File: src/rtl/sar_pkg.sv
// Shared definitions for the SAR controller.
//   state_t   : controller states IDLE, SAMPLE, EVAL, RESOLVE, DONE
//   DEC_ONE   : comparator decision {p,n} meaning "keep the trial bit"
//   DEC_ZERO  : comparator decision {p,n} meaning "clear the trial bit"
//   dec_invalid() : true for the two non-complementary decisions (00, 11)
package sar_pkg;

  typedef enum logic [2:0] {
    IDLE,
    SAMPLE,
    EVAL,
    RESOLVE,
    DONE
  } state_t;

  localparam logic [1:0] DEC_ONE  = 2'b10;
  localparam logic [1:0] DEC_ZERO = 2'b01;

  function automatic logic dec_invalid(input logic [1:0] dec);
    return (dec != DEC_ONE) && (dec != DEC_ZERO);
  endfunction

endpackage

File: src/rtl/sar_decision.sv
// Comparator decision register.
//   clk, rst : system clock, asynchronous active-high reset
//   capture  : high during the EVAL cycle; the pair is latched on its exit edge
//   comp_p/n : comparator differential outputs
//   bit_val  : captured decision says "keep the trial bit"
//   invalid  : captured pair was 00 or 11
module sar_decision
  import sar_pkg::*;
(
  input  logic clk,
  input  logic rst,
  input  logic capture,
  input  logic comp_p,
  input  logic comp_n,
  output logic bit_val,
  output logic invalid
);

  logic [1:0] dec;

  always_ff @(posedge clk or posedge rst) begin
    if (rst) begin
      dec <= DEC_ZERO;
    end else if (capture) begin
      dec <= {comp_p, comp_n};
    end
  end

  assign bit_val = (dec == DEC_ONE);
  assign invalid = dec_invalid(dec);

endmodule

File: src/rtl/sar_logic.sv
// Successive-approximation controller: samples, then resolves the DAC code
// MSB-first using one EVAL/RESOLVE cycle pair per bit, and presents the final
// code on result with a one-cycle valid strobe.
//   clk, rst      : system clock, asynchronous active-high reset
//   start         : conversion request, acted on only in IDLE
//   comp_p/comp_n : comparator decision inputs
//   comp_clk      : comparator clock (high = evaluate)
//   sample        : DAC bottom-plate sample switch enable
//   dac_p/dac_n   : DAC switch code and its complement
//   result, valid : last conversion result and its update strobe
//   busy          : from start acceptance through DONE
//   err           : sticky invalid-decision flag for the current/last conversion
module sar_logic
  import sar_pkg::*;
#(
  parameter int unsigned N_BITS        = 8,
  parameter int unsigned SAMPLE_CYCLES = 2
) (
  input  logic              clk,
  input  logic              rst,
  input  logic              start,
  input  logic              comp_p,
  input  logic              comp_n,
  output logic              comp_clk,
  output logic              sample,
  output logic [N_BITS-1:0] dac_p,
  output logic [N_BITS-1:0] dac_n,
  output logic [N_BITS-1:0] result,
  output logic              valid,
  output logic              busy,
  output logic              err
);

  localparam int unsigned IW = (N_BITS > 1) ? $clog2(N_BITS) : 1;
  localparam int unsigned CW = (SAMPLE_CYCLES > 1) ? $clog2(SAMPLE_CYCLES) : 1;

  state_t            state;
  logic [IW-1:0]     idx;
  logic [CW-1:0]     cnt;
  logic [N_BITS-1:0] next_code;
  logic              bit_val;
  logic              invalid;

  sar_decision u_decision (
    .clk     (clk),
    .rst     (rst),
    .capture (state == EVAL),
    .comp_p  (comp_p),
    .comp_n  (comp_n),
    .bit_val (bit_val),
    .invalid (invalid)
  );

  // Resolved code for the RESOLVE cycle: settle bit idx from the captured
  // decision and, if bits remain, raise the next trial bit in the same edge
  // so it is already on the DAC when EVAL starts.
  always_comb begin
    next_code      = dac_p;
    next_code[idx] = bit_val;
    if (idx != '0) begin
      next_code[idx - IW'(1)] = 1'b1;
    end
  end

  assign dac_n = ~dac_p;

  // valid/result are set on the RESOLVE->DONE edge so the strobe and the new
  // result are both visible throughout the DONE cycle.
  always_ff @(posedge clk or posedge rst) begin
    if (rst) begin
      state    <= IDLE;
      idx      <= IW'(N_BITS - 1);
      cnt      <= '0;
      dac_p    <= '0;
      result   <= '0;
      comp_clk <= 1'b0;
      sample   <= 1'b0;
      valid    <= 1'b0;
      busy     <= 1'b0;
      err      <= 1'b0;
    end else begin
      case (state)
        IDLE: begin
          if (start) begin
            state  <= SAMPLE;
            err    <= 1'b0;
            dac_p  <= '0;
            idx    <= IW'(N_BITS - 1);
            cnt    <= CW'(SAMPLE_CYCLES - 1);
            sample <= 1'b1;
            busy   <= 1'b1;
          end
        end
        SAMPLE: begin
          if (cnt == '0) begin
            sample            <= 1'b0;
            dac_p[N_BITS-1]   <= 1'b1;
            comp_clk          <= 1'b1;
            state             <= EVAL;
          end else begin
            cnt <= cnt - CW'(1);
          end
        end
        EVAL: begin
          comp_clk <= 1'b0;
          state    <= RESOLVE;
        end
        RESOLVE: begin
          dac_p <= next_code;
          if (invalid) begin
            err <= 1'b1;
          end
          if (idx != '0) begin
            idx      <= idx - IW'(1);
            comp_clk <= 1'b1;
            state    <= EVAL;
          end else begin
            result <= next_code;
            valid  <= 1'b1;
            state  <= DONE;
          end
        end
        DONE: begin
          valid <= 1'b0;
          busy  <= 1'b0;
          state <= IDLE;
        end
        default: state <= IDLE;
      endcase
    end
  end

endmodule

File: config.mk
export PLATFORM = asap7
export DESIGN_NAME = sar_logic
export DESIGN_NICKNAME = d
export VERILOG_FILES = /design/src/rtl/sar_pkg.sv /design/src/rtl/sar_decision.sv /design/src/rtl/sar_logic.sv
export SDC_FILE = /design/constraint.sdc
export NUM_CORES = 1
export LEC_CHECK = 0
export ABC_AREA = 0
export BUFFER_PORTS_ARGS = -buffer_cell BUFx2_ASAP7_75t_R
export CAP_MARGIN = 20
export CORE_UTILIZATION = 55
export CORNER = TC
export DETAILED_ROUTE_END_ITERATION = 7
export GPL_TIMING_DRIVEN = 0
export MAX_ROUTING_LAYER = M5
export PLACE_DENSITY = 0.8
export SYNTH_ARGS = -nofsm -noshare
export SYNTH_HDL_FRONTEND = slang
export SYNTH_HIERARCHICAL = 1
export SYNTH_MINIMUM_KEEP_SIZE = 0
export SYNTH_SLANG_ARGS = --single-unit
File: constraint.sdc
# times in ps, capacitances in fF
create_clock -name clk -period 290 [get_ports clk]
set_input_delay 58 -clock clk [delete_from_list [all_inputs] [get_ports clk]]
set_output_delay 58 -clock clk [all_outputs]
set_load 5 [all_outputs]
==> results of run 1 <==
cell families after synthesis:
family | share of synthesized area, %
simple gates | 19.0
compound gates | 21.0
buf+inv | 10.3
flops | 48.6
other cells | 0.374
xor+xnor | 0.686
worst max-delay path, stage by stage, from the launching register on:
cell,delay (ps)
DFFASRHQNx1,64
BUFx6f,25
OR2x2,25
OR3x2,51
INVx4,19
OA211x2,29
AO21x1,16
metal layers:
metal | share of wire [%] | GRT usage (%) | wire length [µm] | vias up
M6 | 0 | - | 0 | 0
M7 | 0 | - | 0 | -
M5 | 3.4 | 2.60 | 15 | 0
M4 | 9.4 | 3.01 | 41 | 23
M2 | 38 | 18.6 | 166 | 898
M1 | - | - | - | 661
M3 | 49 | 15.7 | 214 | 106
placed cells by master, fill, tap and decap left out:
| master | count |
|---|---|
| AND3x1 | 7 |
| AND4x1 | 1 |
| OR2x2 | 2 |
| BUFx6f | 2 |
| AOI22x1 | 2 |
| OR3x1 | 4 |
| NOR2x1 | 3 |
| BUFx12f | 1 |
| AO32x1 | 2 |
| NAND3x1 | 1 |
| INVx1 | 32 |
| OAI21x1 | 3 |
| OA211x2 | 7 |
| OA21x2 | 9 |
| TIEHIx1 | 30 |
| AND2x2 | 11 |
| AO221x1 | 1 |
| XNOR2x2 | 1 |
| AND5x1 | 1 |
| AOI21x1 | 1 |
| BUFx8 | 1 |
| AND4x2 | 1 |
| BUFx3 | 1 |
| INVx4 | 1 |
| OAI22x1 | 2 |
| BUFx2 | 41 |
| DFFASRHQNx1 | 30 |
| NAND2x1 | 11 |
| OR3x2 | 1 |
| INVx3 | 1 |
| AO21x1 | 20 |
| OR4x1 | 5 |
through the flow:
stage / power (mW) / utilization, % / setup slack (ps) / hold WS [ps] / cell area (µm²)
after floorplan: 0.666 / - / 57.4 / 42.4 / 24.6
after global placement: 0.758 / 70.5 / 48.2 / 59.9 / 28.4
after detailed placement: 0.765 / 70.5 / 47.9 / 61.1 / 28.4
after CTS: 0.831 / 71.8 / 42.4 / 3.57 / 28.9
after global routing: 0.858 / 71.8 / 35.1 / 1.16 / 28.9
final: 0.828 / 71.8 / 40.0 / 5.68 / 28.9
cells in the mapped netlist (all sizes together), types with 2 or more instances:
library cell,number
INV,34
DFFASRHQN,30
AO21,20
AND2,11
NAND2,11
OA21,9
AND3,7
BUF,7
OA211,7
OR3,5
OR4,5
NOR2,3
OAI21,3
AND4,2
AO32,2
AOI22,2
OAI22,2
OR2,2
TIEHI,2
final cells by class:
cell class                 instances  area share [%]
buffer                             7            2.98
clock buffer                       6            1.87
inverter                          34            5.40
multi-input combinational         96            32.9
sequential                        30            39.4
tap                               46            4.64
tie                               30            4.54
timing repair buffer              33            8.32
state kept, by name (all words and copies together) (netlist names):
name            flops
result              8
busy                1
sample              1
dac_p               8
cnt                 1
comp_clk            1
idx                 3
state               3
u_decision/dec      2
valid               1
err                 1
final timing paths:
kind / to / slack (ps) / cells after the start
worst max-delay path: result[0] / 40 / 6
worst min-delay path: u_decision/dec[1] / 6 / 2
worst max register to register: result[0] / 40 / 6
worst min register to register: sample / 61 / 1
max in group asynchronous: idx[2] / 126 / 2
min in group clk: u_decision/dec[0] / 29 / 2
power by group through the flow:
stage | clock, mW | combinational (mW) | sequential, mW
after floorplan | 0 | 0.392 | 0.274
after global placement | 0 | 0.506 | 0.252
after detailed placement | 0 | 0.511 | 0.253
after CTS | 0.0677 | 0.514 | 0.249
after global routing | 0.0709 | 0.534 | 0.253
final | 0.0655 | 0.513 | 0.249
==> impl_metrics.tcl, run 1 <==
set metrics [dict create \
    fin_nets 242 \
    via_per_inst 5.99 \
    synthTopCellsByArea "DFFASRHQNx1 49%, AO21x1 7.5%, INVx1 6.0%" \
    power_density_nw_per_um2 28600 \
    synth.cell_area_um2 23.4 \
    initial_utilization_pct 58.1 \
    cts_hold_buf 0 \
    hold_viol 0 \
    rsz0062_at_grt "false" \
    internal-power_mw 0.451 \
    cts_root_buf "BUFx2" \
    syn_to_final_growth_pct 23.6 \
    cts_tree "built" \
    cts_inserted_buffers 5 \
    r2r_start "state[0]" \
    grt_start_max_net_pins 29 \
    wl_per_cell_um 1.55 \
    drt_pass1_iterations 2 \
    drc_errors 0 \
    cap_violations 0 \
    min_period_ps 250 \
    nFillCells 218 \
    io_pins 34 \
    netlist.area_leader.share_pct 48.6 \
    cts_buffer_depth 2 \
    yosysSeqAreaShare_pct 48.6 \
    synthArstFlopShare_pct 100 \
    die_area_um2 72.6 \
    p_switching_mw 0.376 \
    crit_start "state[0]" \
    insertion_delay_ps 49 \
    cp.required_ps 322 \
    cp.arrival_ps 282 \
    swShare_pct 45.4 \
    drive_gt1_share_pct 33.9 \
    max_slew_margin_pct 23.5 \
    globalplace.congestion 0.594 \
    row_count 23 \
    setup-violations-final 0 \
    routed_wl_um 437 \
    clkPwrFrac_pct 7.9 \
    cp-start-kind "flip-flop" \
    synth_cell_types 31 \
    core_um2 40.2 \
    place_hpwl_um 329 \
    numPortBuffers 33 \
    cp_max_fo 9 \
    finalSetupTns_ps 0 \
    ant_nets 0 \
    combinationalPowerShare_pct 62.0 \
    syn_area_per_cell_um2 0.138 \
    power_frac_seq_pct 30.1 \
    first_iter_violations 32 \
    syn_inst 169 \
    grtUsageTotal_pct 10.6 \
    fin_skew_ps 3.93 \
    leakagePower_nw 19.6 \
    diodes 0 \
    ir_drop_mv 8.64 \
    worstMarginPinSlew_ps 245 \
    end_kind "flip-flop" \
    die_h_um 8.52 \
    status "complete, no violations" \
    grt_overflow_total 0 \
    ys_warn_count 33 \
    drv_slew 0 \
    die_x_um 8.52 \
    grt_pass1_vias 1581 \
    cts_sinks 30 \
    fmax_mhz 4000 \
    post-place-cells 276 \
    synth_top_area_cell "DFFASRHQNx1" \
    path_class "flip-flop to flip-flop" \
    hold_class "input port to asynchronous set/reset pin" \
    vias 1688 \
    regArea_um2 11.4 \
    grt_pass1_wl_um 722 \
    h-tree-depth 2 \
    ys_seq_elements 30 \
    period_share_pct 86.2 \
    cts_resized 0 \
    final_cells 282 \
    synth_ff_type "DFFASRHQNx1" \
    cts_setup_buffers 0 \
    clkTransAtPathRegs_ps 26 \
    multiInputGateArea_um2 9.51 \
]
No activity file was read; power rests on OpenSTA's default activity.
==> run 2: changes to the inputs <==
Settings changed: SYNTH_HIERARCHICAL 1 to not set, SYNTH_MINIMUM_KEEP_SIZE 0 to not set.
==> run 2 against run 1 <==
Sequential power shrank 4%; largest power group unchanged; global-route usage grew 0.11 points; sequential share of layout area shrank 0.099 points; combinational power shrank 3%; clock skew shrank 0.12 ps; register-to-register slack lost 17 ps; final cell count grew 0.35%; sequential cell count is the same; first-iteration DRC count shrank 50%; fmax shrank 6.4%; wire length grew 0.46%; synthesized cell count shrank 0.59%.
==> impl_metrics.tcl, run 2 <==
set metrics [dict create \
    place_hpwl_um 339 \
    fmax_mhz 3740 \
    insertion_delay_ps 50 \
    cap_violations 0 \
    min_period_ps 267 \
    layout_common_cells "43 x BUFx2, 30 x INVx1, 30 x DFFASRHQNx1, 30 x TIEHIx1, 20 x AO21x1" \
    synthTopCellsByArea "DFFASRHQNx1 49%, AO21x1 7.5%, OA21x2 5.7%" \
    globalplace.congestion 0.527 \
    synth_compound_area_share_pct 22.3 \
    core_um2 40.2 \
    path_class "flip-flop to flip-flop" \
    synth_top_area_cell "DFFASRHQNx1" \
    status "complete, no violations" \
    drive_gt1_share_pct 34.2 \
    synth_ff_type "DFFASRHQNx1" \
    netlist.area_leader.share_pct 48.5 \
    drt_pass1_iterations 3 \
    reg_top3 "dac_p x8, result x8" \
    row_count 23 \
    cp-start-kind "flip-flop" \
    syn_to_final_growth_pct 23.6 \
    cp_max_fo 10 \
    worstMarginPinSlew_ps 266 \
    initial_utilization_pct 58.3 \
    clkTransAtPathRegs_ps 27 \
    crit_path_max_incr_delay_ps 83 \
    cp.arrival_ps 300 \
    cp.required_ps 323 \
    max_slew_margin_pct 16.9 \
    final_core_util_pct 72.0 \
    m2_usage_pct 16.8 \
    grt_use_m4_pct 3.25 \
    cts_hold_buf 0 \
    die_h_um 8.53 \
    finalSetupTns_ps 0 \
    r2r_start "idx[1]" \
    cts_sinks 30 \
    routed_wl_um 439 \
    period_share_pct 92.1 \
    diodes 0 \
    drv_slew 0 \
    r2r_cells 7 \
    via_per_inst 6.02 \
    cts_resized 0 \
    r2r-end "result[5]" \
    synth_top_cells_by_count "30 x DFFASRHQNx1, 30 x INVx1, 20 x AO21x1" \
    synthArstFlopShare_pct 100 \
    numPortBuffers 33 \
    synth_cell_types 30 \
    synthXorXnorAreaFrac_pct 0.684 \
    syn_area_per_cell_um2 0.140 \
    whs_endpoint "sample" \
    grt_pass1_wl_um 729 \
    grt_overflow_total 0 \
    grt.busiest_layer "M3" \
    crit_slowest_cell "DFFASRHQNx1" \
    drc_errors 0 \
    synth-simple-area-share_pct 17.2 \
    nFillCells 240 \
    h-tree-depth 2 \
    hp-start "start" \
    die_x_um 8.53 \
    ys_seq_elements 30 \
    cts_root_buf "BUFx2" \
    synth_comb_area_leader "compound AO/OA/AOI/OAI gates" \
    grtUsageTotal_pct 10.7 \
    hold_viol 0 \
    grt_pass1_vias 1644 \
    die_area_um2 72.7 \
    rrSetupSlack_ps 23 \
    ys_warn_count 1 \
    fin_nets 242 \
    synth_fa_ha_area_share_pct 0 \
    rsz0062_at_grt "false" \
    cts_inserted_buffers 5 \
    ir_drop_mv 8.23 \
    setup-violations-final 0 \
    syn_inst 168 \
    end_kind "flip-flop" \
    crit_chain "NAND2x2 > OR5x1 > BUFx6f > INVx4 > BUFx12f > AND2x2 > AO21x2" \
    use_m3_pct 17.3 \
    yosysSeqAreaShare_pct 48.5 \
    ant_nets 0 \
    grt_start_max_net_pins 31 \
    cts_setup_buffers 0 \
    fin_skew_ps 3.81 \
    io_pins 34 \
    synth.cell_area_um2 23.4 \
    cts_buffer_depth 2 \
    hold_depth 3 \
    leakagePower_nw 19.9 \
    vias 1705 \
    cts_tree "built" \
    wl_per_cell_um 1.55 \
    first_iter_violations 16 \
    hold_class "input port to flip-flop" \
    final_common_cell "BUFx2" \
    power_density_nw_per_um2 27500 \
]
## run 2: cell types whose count changed in the layout (fill, tap and decap cells not counted), sizes merged, moves of 3 or more
cell,before,now
OAI21,3,6
BUF,46,49
OA21,9,13
NOR2,3,6
AND2,11,8
OA211,7,2
AO32,2,5
OR4,5,2
## run 2: per-layer routing
metal | vias to the layer above | wire length, µm | part of all wire (%)
M1 | 658 | - | -
M2 | 926 | 153 | 35
M3 | 101 | 225 | 51
M4 | 20 | 42 | 9.6
M5 | 0 | 18 | 4.1
M6 | 0 | 0 | 0
M7 | - | 0 | 0
## run 2: kinds of logic after synthesis
group                     Yosys count
AOI/OAI and AO/OA                  51
xor gates and xnor gates            1
buffers and inverters              41
DFF                                30
other                               1
and+or+nand+nor                    44
## run 2: per-stage QoR
stage | cell area (µm²) | worst slack (ps) | total power [mW] | cells | hold slack (ps)
global route | 29.0 | 14.3 | 0.826 | 283 | 33.4
finish | 29.0 | 23.0 | 0.797 | 283 | 35.5
global placement | 28.5 | 33.1 | 0.731 | 276 | 56.5
CTS | 29.0 | 23.2 | 0.799 | 283 | 33.8
floorplan | 24.7 | 43.0 | 0.645 | 197 | 54.8
detailed placement | 28.5 | 30.1 | 0.738 | 276 | 57.2
## run 2: area by class of cell
class                           instances  area, µm²  area share (%)
Multi-Input combinational cell         96       9.42            32.5
Timing Repair Buffer                   33       2.41            8.30
Tie cell                               30       1.31            4.53
Tap cell                               46       1.34            4.63
Clock buffer                            7      0.510            1.76
Sequential cell                        30       11.4            39.3
Buffer                                  9       1.15            3.98
Inverter                               32       1.46            5.03
## run 2: power breakdown
part	internal [mW]	switching (mW)	leakage, nW
sequential	0.198	0.0408	5.23
clock	0.0242	0.0380	0.477
combinational	0.212	0.284	14.2
total	0.434	0.363	19.9
## run 2: worst max-delay path, delay by kind of cell (launching register included)
kind,cells,cell delay (ps)
buffers and inverters,3,55
AO/OA/AOI/OAI,1,15
AND/OR/NAND/NOR,3,95
flip-flops,1,83
## run 2: worst max path at each step
stage	startpoint	to	slack (ps)	cells after the start
6_report	idx[1]	result[5]	23	7
5_1_grt	idx[1]	result[5]	14	7
4_1_cts	idx[1]	result[5]	23	7
3_5_place_dp	idx[1]	result[5]	30	7
3_3_place_gp	idx[1]	result[5]	33	7
2_1_floorplan	idx[1]	result[5]	43	7
==> run 3: changes to the inputs <==
Settings changed: PLACE_DENSITY 0.8 to not set, PLACE_DENSITY_LB_ADDON set to 0.05.
==> run 3 against run 2 <==
Final cell count up 0.35%; highest routed layer unchanged; fmax down 0.16%; sequential power about the same; power up 3.1%; die area unchanged; register-to-register slack about the same; clock power up 39%; wire length up 0.91%.
==> impl_metrics.tcl, run 3 (synthesized netlist as in run 2, its figures left out) <==
set metrics [dict create \
    wl_per_cell_um 1.56 \
    grt_use_m4_pct 2.96 \
    final_cells 284 \
    place_hpwl_um 341 \
    worstMarginPinSlew_ps 262 \
    fmax_mhz 3740 \
    die_h_um 8.53 \
    core_um2 40.2 \
    grt_pass1_wl_um 739 \
    power_density_nw_per_um2 28100 \
    post-place-cells 276 \
    rrSetupSlack_ps 23 \
    cts_hold_buf 0 \
    cp-start-kind "flip-flop" \
    hold_class "input port to flip-flop" \
    max_slew_margin_pct 18.3 \
    dp_worst_setup_slack_ps 30.3 \
    hold_slack_ps 33.3 \
    cts_resized 0 \
    setup_ws_ps 22.5 \
    die_area_um2 72.7 \
    hp-start "start" \
    first_iter_violations 49 \
    syn_to_final_growth_pct 24.9 \
    initial_utilization_pct 58.3 \
    cts_buffer_depth 2 \
    end_kind "flip-flop" \
    grtUsageTotal_pct 10.7 \
    cp.arrival_ps 301 \
    crit_path_max_incr_delay_ps 83 \
    drive_gt1_share_pct 34.5 \
    ir_drop_mv 8.31 \
    cts_root_buf "BUFx2" \
    fin_total_pwr_mw 0.822 \
    via_per_inst 6.13 \
    cts_sinks 30 \
    grt.busiest_layer "M2" \
    cp_max_fo 10 \
    cts_tree "built" \
    swShare_pct 44.5 \
    final_common_cell "BUFx2" \
    drt_pass1_iterations 2 \
    vias 1740 \
    layout_common_cells "42 x BUFx2, 30 x INVx1, 30 x DFFASRHQNx1, 30 x TIEHIx1, 20 x AO21x1" \
    drv_slew 0 \
    min_period_ps 267 \
    numPortBuffers 33 \
    path_class "flip-flop to flip-flop" \
    m2_usage_pct 17.3 \
    setup-violations-final 0 \
    cts_setup_buffers 0 \
    period_share_pct 92.2 \
    fin_skew_ps 5.04 \
    fin_nets 242 \
    grt_pass1_vias 1675 \
    routed_wl_um 443 \
    grt_overflow_total 0 \
    crit_slowest_cell "DFFASRHQNx1" \
    final_area_um2 29.3 \
    h-tree-depth 2 \
    final_core_util_pct 72.8 \
    power_frac_seq_pct 29.2 \
    cap_violations 0 \
    r2r_start "idx[1]" \
    post_dp_cell_area_um2 28.5 \
    finalSetupTns_ps 0 \
    cp.required_ps 323 \
    hold_depth 3 \
    drc_errors 0 \
    r2r_cells 7 \
    hold_viol 0 \
    crit_chain "NAND2x2 > OR5x1 > BUFx6f > INVx4 > BUFx12f > AND2x2 > AO21x2" \
    rsz0062_at_grt "false" \
    die_x_um 8.53 \
    crit_start "idx[1]" \
    whs_endpoint "sample" \
    insertion_delay_ps 50 \
    clkPwrFrac_pct 10.5 \
    leakagePower_nw 20.4 \
    combinationalPowerShare_pct 60.3 \
    io_pins 34 \
    row_count 23 \
    status "complete, no violations" \
    cts_inserted_buffers 5 \
    use_m3_pct 17.1 \
    clkTransAtPathRegs_ps 29 \
    ant_nets 0 \
    r2r-end "result[5]" \
    grt_start_max_net_pins 31 \
    diodes 0 \
    globalplace.congestion 0.542 \
    p_switching_mw 0.365 \
    internal-power_mw 0.456 \
    reg_top3 "dac_p x8, result x8" \
]
-- run 3: area by class of cell --
cell class                      count  area (µm²)
Timing Repair Buffer               33        2.41
Tie cell                           30        1.31
Sequential cell                    30        11.4
Fill cell                         215        11.0
Tap cell                           46        1.34
Clock buffer                        8       0.816
Multi-Input combinational cell     96        9.42
Buffer                              9        1.15
Inverter                           32        1.46
-- run 3: power by group through the flow --
stage | logic (mW) | clock network, mW | registers, mW
2_1_floorplan | 0.383 | 0 | 0.262
3_3_place_gp | 0.489 | 0 | 0.242
3_5_place_dp | 0.494 | 0 | 0.244
4_1_cts | 0.496 | 0.0880 | 0.240
5_1_grt | 0.516 | 0.0917 | 0.243
6_report | 0.495 | 0.0866 | 0.240
-- run 3: worst max-delay path by stage --
stage / endpoint / slack, ps
finish: result[5] / 23
CTS: result[5] / 24
global route: result[5] / 16
global placement: result[5] / 32
detailed placement: result[5] / 30
floorplan: result[5] / 43
-- run 3: per-layer routing --
metal	part of all wire, %	wire length, µm
M2	35	155
M3	50	221
M4	9.5	42
M5	5.4	24
M6	0	0
M7	0	0
-- run 3: worst max-delay path, delay by kind of cell (launching register included) --
family / cells / cell delay [ps]
simple gates: 3 / 95
compound gates: 1 / 15
buf+inv: 3 / 56
flops: 1 / 83
